===== src/rtl/sysctrl_pkg.sv =====
// Shared definitions for the game system controller: state encodings and default key codes.
package sysctrl_pkg;

    typedef enum logic [2:0] {
        S_RESET       = 3'd0,
        S_IDLE        = 3'd1,
        S_WAIT_KEY    = 3'd2,
        S_GAME_ACTIVE = 3'd3,
        S_PAUSED      = 3'd4,
        S_GAME_OVER   = 3'd5
    } state_e;

    localparam int unsigned STATE_W_DEF   = 8;
    localparam logic [3:0]  KEY_PAUSE_DEF = 4'hE;
    localparam logic [3:0]  KEY_ABORT_DEF = 4'hF;

endpackage


===== src/rtl/sysctrl_timer.sv =====
// Saturating up-counter with synchronous clear, count enable and terminal-count compare.
module sysctrl_timer #(
    parameter int unsigned Width = 8
) (
    input  logic             clk,
    input  logic             rst_n,
    input  logic             clr_i,
    input  logic             en_i,
    input  logic [Width-1:0] limit_i,
    output logic             tc_o
);

    logic [Width-1:0] cnt_q, cnt_d;

    always_comb begin
        cnt_d = cnt_q;
        if (clr_i) begin
            cnt_d = '0;
        end else if (en_i && (cnt_q != {Width{1'b1}})) begin
            cnt_d = cnt_q + Width'(1);
        end
    end

    always_ff @(posedge clk or negedge rst_n) begin
        if (!rst_n) begin
            cnt_q <= '0;
        end else begin
            cnt_q <= cnt_d;
        end
    end

    assign tc_o = (cnt_q == limit_i);

endmodule


===== src/rtl/game_system_controller.sv =====
// Top-level system FSM: game selection, start, pause/resume, abort and game-over hold.
// Optional inactivity auto-pause in GAME_ACTIVE is enabled by defining SYSCTRL_WATCHDOG_EN.
module game_system_controller
    import sysctrl_pkg::*;
#(
    parameter int unsigned     KEY_W          = 4,
    parameter int unsigned     STATE_W        = STATE_W_DEF,
    parameter int unsigned     NUM_GAMES      = 4,
    parameter logic [KEY_W-1:0] KEY_PAUSE     = KEY_W'(KEY_PAUSE_DEF),
    parameter logic [KEY_W-1:0] KEY_ABORT     = KEY_W'(KEY_ABORT_DEF),
    parameter int unsigned     PAUSE_TIMEOUT  = 1000,
    parameter int unsigned     OVER_HOLD      = 50,
    parameter int unsigned     ACTIVE_TIMEOUT = 5000,
    localparam int unsigned    SEL_W          = (NUM_GAMES > 1) ? $clog2(NUM_GAMES) : 1
) (
    input  logic               clk,
    input  logic               rst_n,
    input  logic               key_valid,
    input  logic [KEY_W-1:0]   key_code,
    input  logic               game_done,
    output logic [SEL_W-1:0]   game_sel,
    output logic               game_start,
    output logic               game_enable,
    output logic               paused,
    output logic [STATE_W-1:0] state
);

    localparam int unsigned TMR_MAX_PO = (PAUSE_TIMEOUT > OVER_HOLD) ? PAUSE_TIMEOUT : OVER_HOLD;
    localparam int unsigned TMR_MAX    = (TMR_MAX_PO > ACTIVE_TIMEOUT) ? TMR_MAX_PO : ACTIVE_TIMEOUT;
    localparam int unsigned TMR_W      = $clog2(TMR_MAX + 1);

    localparam logic [TMR_W-1:0] PT_TC = TMR_W'(PAUSE_TIMEOUT - 1);
    localparam logic [TMR_W-1:0] OH_TC = TMR_W'(OVER_HOLD - 1);
`ifdef SYSCTRL_WATCHDOG_EN
    localparam logic [TMR_W-1:0] AT_TC = TMR_W'(ACTIVE_TIMEOUT - 1);
`endif
    localparam logic [KEY_W-1:0] NUM_GAMES_K = KEY_W'(NUM_GAMES);

    state_e           state_q, state_d;
    logic [SEL_W-1:0] sel_q, sel_d;
    logic             start_q, start_d;
    logic             enable_q, paused_q;

    logic             tmr_clr, tmr_en, tmr_tc;
    logic [TMR_W-1:0] tmr_limit;

    logic key_sel, key_pause, key_abort;

    assign key_sel   = key_valid && (key_code != '0) && (key_code <= NUM_GAMES_K);
    assign key_pause = key_valid && (key_code == KEY_PAUSE);
    assign key_abort = key_valid && (key_code == KEY_ABORT);

    always_comb begin
        state_d   = state_q;
        sel_d     = sel_q;
        start_d   = 1'b0;
        tmr_clr   = 1'b1;
        tmr_en    = 1'b0;
        tmr_limit = '0;

        unique case (state_q)
            S_RESET:    state_d = S_IDLE;
            S_IDLE:     state_d = S_WAIT_KEY;
            S_WAIT_KEY: begin
                if (key_sel) begin
                    state_d = S_GAME_ACTIVE;
                    sel_d   = SEL_W'(key_code - KEY_W'(1));
                    start_d = 1'b1;
                end
            end
            S_GAME_ACTIVE: begin
`ifdef SYSCTRL_WATCHDOG_EN
                // Any key restarts the inactivity count
                tmr_clr   = key_valid;
                tmr_en    = 1'b1;
                tmr_limit = AT_TC;
`endif
                if (game_done || key_abort) begin
                    state_d = S_GAME_OVER;
                end else if (key_pause) begin
                    state_d = S_PAUSED;
`ifdef SYSCTRL_WATCHDOG_EN
                end else if (!key_valid && tmr_tc) begin
                    state_d = S_PAUSED;
`endif
                end
            end
            S_PAUSED: begin
                tmr_clr   = 1'b0;
                tmr_en    = 1'b1;
                tmr_limit = PT_TC;
                if (key_abort) begin
                    state_d = S_GAME_OVER;
                end else if (key_pause) begin
                    state_d = S_GAME_ACTIVE;
                end else if (tmr_tc) begin
                    state_d = S_GAME_OVER;
                end
            end
            S_GAME_OVER: begin
                tmr_clr   = 1'b0;
                tmr_en    = 1'b1;
                tmr_limit = OH_TC;
                if (tmr_tc) begin
                    state_d = S_IDLE;
                end
            end
            default: state_d = S_RESET;
        endcase

        // Timer always starts from zero in the first cycle of a new state
        if (state_d != state_q) begin
            tmr_clr = 1'b1;
        end
    end

    sysctrl_timer #(
        .Width (TMR_W)
    ) u_timer (
        .clk     (clk),
        .rst_n   (rst_n),
        .clr_i   (tmr_clr),
        .en_i    (tmr_en),
        .limit_i (tmr_limit),
        .tc_o    (tmr_tc)
    );

    always_ff @(posedge clk or negedge rst_n) begin
        if (!rst_n) begin
            state_q  <= S_RESET;
            sel_q    <= '0;
            start_q  <= 1'b0;
            enable_q <= 1'b0;
            paused_q <= 1'b0;
        end else begin
            state_q  <= state_d;
            sel_q    <= sel_d;
            start_q  <= start_d;
            enable_q <= (state_d == S_GAME_ACTIVE);
            paused_q <= (state_d == S_PAUSED);
        end
    end

    assign game_sel    = sel_q;
    assign game_start  = start_q;
    assign game_enable = enable_q;
    assign paused      = paused_q;
    assign state       = STATE_W'(state_q);

endmodule


===== config.mk =====
export PLATFORM = asap7
export DESIGN_NAME = game_system_controller
export DESIGN_NICKNAME = d
export VERILOG_FILES = /design/src/rtl/sysctrl_pkg.sv /design/src/rtl/sysctrl_timer.sv /design/src/rtl/game_system_controller.sv
export SDC_FILE = /design/constraint.sdc
export NUM_CORES = 1
export LEC_CHECK = 0
export ABC_AREA = 0
export BUFFER_PORTS_ARGS = -buffer_cell BUFx3_ASAP7_75t_R
export CORE_MARGIN = 1
export CORE_UTILIZATION = 39
export CORNER = BC
export CTS_CLUSTER_DIAMETER = 10
export CTS_CLUSTER_SIZE = 25
export DETAILED_ROUTE_END_ITERATION = 10
export RECOVER_POWER = 100
export SYNTH_ARGS = -nofsm -noshare
export SYNTH_HDL_FRONTEND = slang
export SYNTH_SLANG_ARGS = --single-unit

===== constraint.sdc =====
# times in ps, capacitances in fF
create_clock -name clk -period 292 [get_ports clk]
set_input_delay 58.4 -clock clk [delete_from_list [all_inputs] [get_ports clk]]
set_output_delay 58.4 -clock clk [all_outputs]
set_load 0.5 [all_outputs]

==> results.md, run 1 <==
- Status: complete, no violations
- Slowest-stage cell, CP: DFFASRHQNx1
- Hold-fix buffer count after cts: 0
- Later-pin clock latency in the skew report: 35 ps
- Multi-input logic area: 10.5 sq um
- Post-layout util: 46.1%
- Final setup margin: 35.1 ps
- Max-cap viol count: 0
- Number of port buffers: 15
- Fin cells: 233
- Final clock skew: 2.73 ps
- DPL Wire Length: 286 um
- Grt total ovfl: 0
- Vias: 1394
- Hold Fails Final Rpt: 0
- CP endpoint kind: flop
- Clock network power share: 12.9%
- Wirelength, routed: 374 um
- Total power: 0.402 mW
- Largest net degree at the start of global routing: 22
- Residual DRC: 0
- Worst-path clk slew: 27 ps
- IO Pins: 21
- Gate power share: 51.5%
- Rel. slew slack: 76.3%
- Share of post-route cells with drive strength above 1: 30.4%
- Area after DPL: 23.3 sq um
- Wire per inst: 1.61 um
- Filler Cells Inserted: 284
- Inst Count DP: 229
- Final hold slack: 29.0 ps
- DR iter-0 viols: 14
- Core area: 50.8 sq um
- TritonRoute pass-1 iters: 3
- Register area share after synthesis: 38.6%
- Resized cells post-CTS: 0
- Synth-to-Final Area Change: 13.6%
- Register area: 7.96 sq um
- Synth warnings: 1
- RePlAce Congestion: 0.513
- Final setup TNS: 0 ps
- Top_reg_cell synth: DFFASRHQNx1
- Die X: 9.27 um
- Ant. Diodes: 0
- Hold Crit Class: in -> async
- Critical path cell sequence: OR3x1 > OR3x2 > OAI21x1 > OR5x1 > XOR2x2 > AND3x1
- Initial Util: 40.6%
- Worst Path Required: 314 ps
- Post-synth cell types: 37
- Startpoint type of the worst setup path: flop
- Setup violators final: 0
- Total GRT Usage: 5.52%
- CP top delay family: simple AND/OR/NAND/NOR gates
- Sw frac: 45.0%
- Final Instance Area: 23.4 sq um
- Register bit count reported by yosys: 21
- Post-CTS setup buffers: 0
- Vias in the first global route: 1372
- Most frequent cells in the layout: 21 x DFFASRHQNx1, 21 x TIEHIx1, 14 x INVx1, 13 x BUFx2
- Cell Area, Synth: 20.6 sq um
- DRT antenna net count: 0
- Post-DR vias/cell: 5.98
- Fmax: 3.89 GHz
- Peak VDD IR: 2.73 mV
- Gate Count Post-Synth: 150
- H-tree depth reported by CTS: 1
- First-pass GRT wire length: 619 um
- CTS Sinks: 21
- Seq pwr share: 35.6%
- Fin crit share: 88.0%
- FP Rows: 26
- Ys async rst share: 100%
- CTS tree: done
- DP Worst Slack: 43.9 ps
- Worst path bufs/invs: 0
- Average cell area after synthesis: 0.138 sq um
- CTS max path bufs: 2
- CTS buffer count: 3
- WS Path Type: reg -> reg
- RSZ-0062 raised after global routing: false
- Clk root buf: BUFx2
- WP data arrival: 279 ps
- Leakage power total: 11.5 nW
- Die area: 86.0 sq um
- Crit-path max cell delay: 62 ps
- Internal power: 0.221 mW
- Max Transition Viols Final: 0
- Net Switching: 0.181 mW
- Power Density: 17200 nW/um^2
- Crit path max fanout: 12
- Die height: 9.27 um
- # nets final: 190
- Tmin final: 257 ps
- Least-Margin Pin Slew: 75.7 ps
power groups by stage:
stage	combinational (mW)	sequential (mW)	clock, mW
6_report	0.207	0.143	0.0518
5_1_grt	0.219	0.146	0.0555
4_1_cts	0.215	0.143	0.0531
3_5_place_dp	0.214	0.146	0
3_3_place_gp	0.212	0.145	0
2_1_floorplan	0.224	0.118	0
cells by family after synthesis:
group | synth area share, %
DFF | 38.6
xor gates and xnor gates | 4.81
AOI/OAI and AO/OA | 18.4
other | 0.424
and+or+nand+nor | 27.6
buffers and inverters | 10.2
synth_stat cells, types with 3 or more instances:
cell type    instances  area [sq um]
DFFASRHQNx1         21          7.96
OA21x2               6         0.612
XOR2x2               3         0.481
OR3x1                5         0.437
AND4x1               5         0.510
OA211x2              3         0.350
OR3x4                3         0.394
AO21x1               9         0.787
NAND2x1              8         0.700
AND3x1               8         0.700
BUFx2                8         0.583
OAI21x1              9          1.05
OR3x2                3         0.306
INVx1               14         0.612
OR4x2                3         0.350
NOR2x1               6         0.525
BUFx6f               5         0.729
AND2x2               5         0.437
worst register-to-register path, delay by kind of cell, from the launching register on:
family / cells / stage delay [ps]
AND/OR/NAND/NOR: 4 / 123
flip-flops: 1 / 62
AO/OA/AOI/OAI: 1 / 35
XOR/XNOR: 1 / 25
flip-flops by register name, summed over array words and instances (netlist names):
signal	count
game_enable	1
u_timer.cnt_q	13
state_q	3
paused	1
game_start	1
game_sel	2
metal layers:
layer	track usage, %	wire (um)	up-vias
M6	0	0	0
M2	11.7	138	767
M5	2.02	16	0
M1	-	-	547
M3	11.6	196	59
M7	0	0	-
M4	1.42	24	21
path summary, 6_finish.rpt:
kind | startpoint | to | slack, ps | depth (start not counted)
setup / recovery | u_timer.cnt_q[1] | u_timer.cnt_q[6] | 35 | 6
hold / removal | rst_n | u_timer.cnt_q[8] | 29 | 1
setup reg to reg | u_timer.cnt_q[1] | u_timer.cnt_q[6] | 35 | 6
hold reg to reg | game_sel[0] | game_sel[0] | 51 | 2
max in group asynchronous | rst_n | state_q[1] | 247 | 1
min in group clk | key_code[2] | game_sel[1] | 37 | 3
final cells by class:
class,count,area share (%)
tie,26,4.85
sequential,21,34.0
inverter,16,3.42
multi-input combinational,98,44.6
timing repair buffer,16,5.41
tap,52,6.47
clock buffer,4,1.24
(Power assumes the default switching activity.)
==> run 2, diff against run 1 <==
- PLACE_DENSITY: unset -> 0.62
- REMOVE_ABC_BUFFERS: unset -> 1
==> run 2 against run 1 <==
Effect of this change: first-iteration DRC count grew 93%; count of clock-buffer cells in the layout is the same; power grew 4.2%; via count grew 1.4%; routed wire length shrank 5.6%; sequential cell count is the same; clock power grew 37%; sequential power is essentially flat; critical path depth is the same; core utilization grew 0.32 points.
==> results.md, run 2 (same netlist as run 1, synthesis figures left out) <==
- CP endpoint kind: flop
- WS Path Type: reg -> reg
- Startpoint type of the worst setup path: flop
- Die X: 9.27 um (unchanged)
- DRT antenna net count: 0 (unchanged)
- Post-DR vias/cell: 6.06 (+1.4%)
- RSZ-0062 raised after global routing: false
- Reg2reg start: u_timer.cnt_q[1]
- Worst-path clk slew: 28 ps (about the same)
- Grt total ovfl: 0 (unchanged)
- Final setup TNS: 0 ps (unchanged)
- Area after DPL: 23.3 sq um (unchanged)
- Top Usage Layer GRT: M2
- Least-Margin Pin Slew: 77.2 ps (+1.49 ps)
- Fmax: 3.91 GHz (+0.33%)
- Wire per inst: 1.52 um (-5.6%)
- Clk root buf: BUFx2
- Wire length on M2: 138 um (unchanged)
- Top reg by flops: u_timer.cnt_q
- Synth-to-Final Area Change: 14.3%
- Vias: 1413 (+1.4%)
- Final hold slack: 29.1 ps (+0.155 ps)
- Initial Util: 40.6% (unchanged)
- H-tree depth reported by CTS: 1 (unchanged)
- TritonRoute pass-1 iters: 3 (unchanged)
- Final clock skew: 3.75 ps (+1.02 ps)
- Crit path max fanout: 12 (unchanged)
- First-pass GRT wire length: 587 um (-5.2%)
- Worst Path Required: 314 ps (about the same)
- Slowest-stage cell, CP: DFFASRHQNx1
- Power Density: 17800 nW/um^2 (+3.5%)
- DPL Wire Length: 274 um (-4.2%)
- Later-pin clock latency in the skew report: 35 ps (about the same)
- M4 GRT Util: 2.03% (+0.61 points)
- Rel. slew slack: 75.9% (-0.47 points)
- Max-cap viol count: 0 (unchanged)
- Die height: 9.27 um (unchanged)
- # nets final: 190 (unchanged)
- Critical path cell sequence: OR3x1 > OR3x2 > OAI21x1 > OR5x1 > XOR2x2 > AND3x1
- Hold Crit Class: in -> async
- Core area: 50.8 sq um (unchanged)
- CTS Sinks: 21 (unchanged)
- Die area: 86.0 sq um (unchanged)
- FP Rows: 26 (unchanged)
- Share of post-route cells with drive strength above 1: 30.4% (unchanged)
- Number of port buffers: 15 (unchanged)
- Hold-fix buffer count after cts: 0 (unchanged)
- Resized cells post-CTS: 0 (unchanged)
- Ant. Diodes: 0 (unchanged)
- Status: complete, no violations
- Residual DRC: 0 (unchanged)
- Fin crit share: 87.7% (-0.29 points)
- CTS buffer count: 3 (unchanged)
- M3 usage: 10.6% (-0.98 points)
- Post-CTS setup buffers: 0 (unchanged)
- Max Transition Viols Final: 0 (unchanged)
- Leakage power total: 11.7 nW (+1.6%)
- M4 WL post-DR: 21 um (-13%)
- CTS tree: done
- M2 global-route usage: 11.1% (-0.60 points)
- Vias in the first global route: 1306 (-4.8%)
- RePlAce Congestion: 0.513 (unchanged)
- Hold Fails Final Rpt: 0 (unchanged)
- Wirelength, routed: 353 um (-5.6%)
- DR iter-0 viols: 27 (+13)
- Largest net degree at the start of global routing: 22 (unchanged)
- CTS max path bufs: 2 (unchanged)
- Most frequent cells in the layout: 21 x DFFASRHQNx1, 21 x TIEHIx1, 14 x INVx1, 12 x BUFx2
- WL M3: 182 um (-7.1%)
- Post-layout util: 46.4% (+0.32 points)
- Crit-path max cell delay: 61 ps (about the same)
- Total GRT Usage: 5.19% (-0.33 points)
- Final Instance Area: 23.6 sq um (+0.68%)
- Max reg flops: 13 (unchanged)
- Setup crit start: u_timer.cnt_q[1]
- WP data arrival: 278 ps (about the same)
- Setup violators final: 0 (unchanged)
- IO Pins: 21 (unchanged)
- Tmin final: 256 ps (-0.851 ps)
- Peak VDD IR: 4.49 mV (+64%)
==> run 2: cell types whose count changed in the layout (fill, tap and decap cells not counted) <==
| cell | change |
|---|---|
| BUFx12 | +1 |
| BUFx2 | -1 |
==> run 2: final cells by class <==
class	count	area (sq um)
repair buffers	16	1.27
well taps	52	1.52
multi-input cells	98	10.5
tie cells	26	1.14
flip-flops and latches	21	7.96
fillers	267	27.2
inverters	16	0.802
clock buffers	4	0.452
==> run 2: through the flow <==
step	std cells	power [mW]	worst slack (ps)
floorplan	161	0.306	53.7
global placement	229	0.356	48.9
detailed placement	229	0.358	47.1
CTS	233	0.428	40.6
global route	233	0.436	29.9
finish	233	0.419	36.0
==> run 2: critical path, delay by kind of cell (launching register included) <==
family,cells,cell delay (ps)
AO/OA/AOI/OAI,1,35
XOR/XNOR,1,25
flip-flops,1,61
AND/OR/NAND/NOR,4,119
==> run 2: where the power goes <==
part / internal (mW) / switching [mW] / total [mW]
Clock: 0.0371 / 0.0340 / 0.0711
Combinational: 0.0979 / 0.107 / 0.205
Sequential: 0.105 / 0.0381 / 0.143
Total: 0.240 / 0.179 / 0.419
==> run 2: metal layers <==
metal  share of wire [%]  vias to the layer above
M7                     0                        -
M6                     0                        0
M1                     -                      547
M2                    39                      793
M3                    52                       61
M5                   3.4                        0
M4                   5.9                       12
==> run 2: path summary, 6_finish.rpt <==
path                               endpoint  slack [ps]  cells past startpoint
setup / recovery           u_timer.cnt_q[6]          36                      6
hold / removal             u_timer.cnt_q[7]          29                      1
setup reg to reg           u_timer.cnt_q[6]          36                      6
hold reg to reg                 game_sel[1]          51                      2
max in group asynchronous  u_timer.cnt_q[8]         248                      1
min in group clk                game_sel[1]          36                      3
==> run 3, diff against run 2 <==
- CTS_BUF_LIST: unset -> BUFx2_ASAP7_75t_R
- CTS_CLUSTER_DIAMETER: 10 -> 5
==> run 3 against run 2 <==
Effect of this change: sequential power about the same; count of clock-buffer cells in the layout decreased by 1; routed wire length down 0.28%; critical path depth unchanged; design area fell by 0.74%; clock skew hardly changed; critical endpoint unchanged; largest cell class unchanged; highest routed layer unchanged.
==> results.md, run 3 (same netlist as run 1, synthesis figures left out) <==
- First-pass GRT wire length: 586 um (-0.17%)
- CTS Sinks: 21 (unchanged)
- TritonRoute pass-1 iters: 3 (unchanged)
- Vias in the first global route: 1302 (-0.31%)
- Setup violators final: 0 (unchanged)
- Die height: 9.27 um (unchanged)
- Residual DRC: 0 (unchanged)
- Clock network power share: 12.5% (-4.4 points)
- H-tree depth reported by CTS: 1 (unchanged)
- CTS max path bufs: 2 (unchanged)
- Final setup TNS: 0 ps (unchanged)
- Sw frac: 45.2% (+2.4 points)
- Startpoint type of the worst setup path: flop
- Largest net degree at the start of global routing: 22 (unchanged)
- Slowest-stage cell, CP: DFFASRHQNx1
- Die area: 86.0 sq um (unchanged)
- Final hold slack: 28.4 ps (-0.667 ps)
- Area after DPL: 23.3 sq um (unchanged)
- Leakage power total: 11.5 nW (-1.7%)
- Final clock skew: 3.76 ps (+0.00864 ps)
- Seq pwr share: 36.0% (+1.9 points)
- CTS buffer count: 3 (unchanged)
- Clk root buf: BUFx2
- Gate power share: 51.6% (+2.6 points)
- Hold-fix buffer count after cts: 0 (unchanged)
- Setup crit start: u_timer.cnt_q[1]
- Fin cells: 233 (unchanged)
- Max-cap viol count: 0 (unchanged)
- Synth-to-Final Area Change: 13.5%
- Crit-path max cell delay: 61 ps (about the same)
- FP Rows: 26 (unchanged)
- Core area: 50.8 sq um (unchanged)
- Initial Util: 40.6% (unchanged)
- Worst-path clk slew: 28 ps (about the same)
- Crit path max fanout: 12 (unchanged)
- Rel. slew slack: 75.9% (about the same)
- Final Instance Area: 23.4 sq um (-0.74%)
- WP data arrival: 278 ps (about the same)
- DR iter-0 viols: 27 (unchanged)
- Max reg flops: 13 (unchanged)
- Internal power: 0.218 mW (-9.1%)
- Post-CTS setup buffers: 0 (unchanged)
- Filler Cells Inserted: 265 (-0.75%)
- Share of post-route cells with drive strength above 1: 30.4% (unchanged)
- CP endpoint kind: flop
- Worst Path Required: 314 ps (about the same)
- Worst path bufs/invs: 0 (unchanged)
- Number of port buffers: 15 (unchanged)
- Fmax: 3.90 GHz (about the same)
- Hold Fails Final Rpt: 0 (unchanged)
- Resized cells post-CTS: 0 (unchanged)
- Least-Margin Pin Slew: 77.0 ps (-0.138 ps)
- RSZ-0062 raised after global routing: false
- Grt total ovfl: 0 (unchanged)
- Net Switching: 0.180 mW (+0.15%)
- Ant. Diodes: 0 (unchanged)
- Later-pin clock latency in the skew report: 35 ps (about the same)
- Inst Count DP: 229 (unchanged)
- # nets final: 190 (unchanged)
- Fin crit share: 87.7% (about the same)
- IO Pins: 21 (unchanged)
- Die X: 9.27 um (unchanged)
- RePlAce Congestion: 0.513 (unchanged)
- DRT antenna net count: 0 (unchanged)
- Reg2reg start: u_timer.cnt_q[1]
- CTS tree: done
- Status: complete, no violations
- Hold Crit Class: in -> async
- Total GRT Usage: 5.19% (unchanged)
- Max Transition Viols Final: 0 (unchanged)
- Post-DR vias/cell: 5.98 (-1.4%)
- Most frequent cells in the layout: 21 x DFFASRHQNx1, 21 x TIEHIx1, 14 x INVx1, 12 x BUFx2
- Wirelength, routed: 352 um (-0.28%)
- Vias: 1393 (-1.4%)
- Critical path cell sequence: OR3x1 > OR3x2 > OAI21x1 > OR5x1 > XOR2x2 > AND3x1
- WS Path Type: reg -> reg
- CP top delay family: simple AND/OR/NAND/NOR gates
- Peak VDD IR: 4.05 mV (-9.7%)
- DPL Wire Length: 274 um (unchanged)
- Tmin final: 256 ps (+0.188 ps)
- Wire per inst: 1.51 um (-0.28%)
- Top reg by flops: u_timer.cnt_q
- Power Density: 17000 nW/um^2 (-4.5%)
run 3: cell count changes in the layout (fill, tap and decap cells not counted):
cell    delta
INVx2      +1
BUFx12     -1
run 3: worst paths after layout:
path / cells after the start / to / slack, ps
max in group asynchronous: 1 / u_timer.cnt_q[8] / 248
setup / recovery: 6 / u_timer.cnt_q[6] / 36
min in group clk: 3 / game_sel[1] / 36
hold reg to reg: 2 / game_sel[1] / 51
setup reg to reg: 6 / u_timer.cnt_q[6] / 36
hold / removal: 1 / state_q[1] / 28
run 3: metrics by stage:
stage	util [%]	setup WS [ps]	power [mW]
2_1_floorplan	-	53.7	0.306
3_5_place_dp	45.8	47.1	0.358
6_report	46.1	35.8	0.398
5_1_grt	46.1	30.0	0.414
4_1_cts	46.4	40.5	0.406
3_3_place_gp	45.8	48.9	0.356
run 3: power groups by stage:
| stage | clock [mW] | sequential (mW) | combinational (mW) |
|---|---|---|---|
| finish | 0.0496 | 0.143 | 0.205 |
| global route | 0.0526 | 0.146 | 0.216 |
| CTS | 0.0503 | 0.143 | 0.213 |
| detailed placement | 0 | 0.146 | 0.212 |
| global placement | 0 | 0.145 | 0.211 |
| floorplan | 0 | 0.143 | 0.163 |
run 3: layout make-up:
class                   instances  area [sq um]  share of cell area [%]
tie cells                      26          1.14                    4.86
well taps                      52          1.52                    6.48
inverters                      16         0.802                    3.42
flip-flops and latches         21          7.96                    34.0
clock inverters                 1        0.0583                   0.249
clock buffers                   3         0.219                   0.934
repair buffers                 16          1.27                    5.42
multi-input cells              98          10.5                    44.6
run 3: per-layer routing:
layer	up-vias	wire length [um]	track usage, %
M7	-	0	0
M6	0	0	0
M5	0	12	1.43
M4	12	21	2.03
M3	56	179	10.6
M2	778	140	11.1
M1	547	-	-
run 3: worst register-to-register path, delay by kind of cell, from the launching register on:
family	cells	stage delay, ps
AO/OA/AOI/OAI	1	35
flip-flops	1	61
XOR/XNOR	1	25
AND/OR/NAND/NOR	4	123
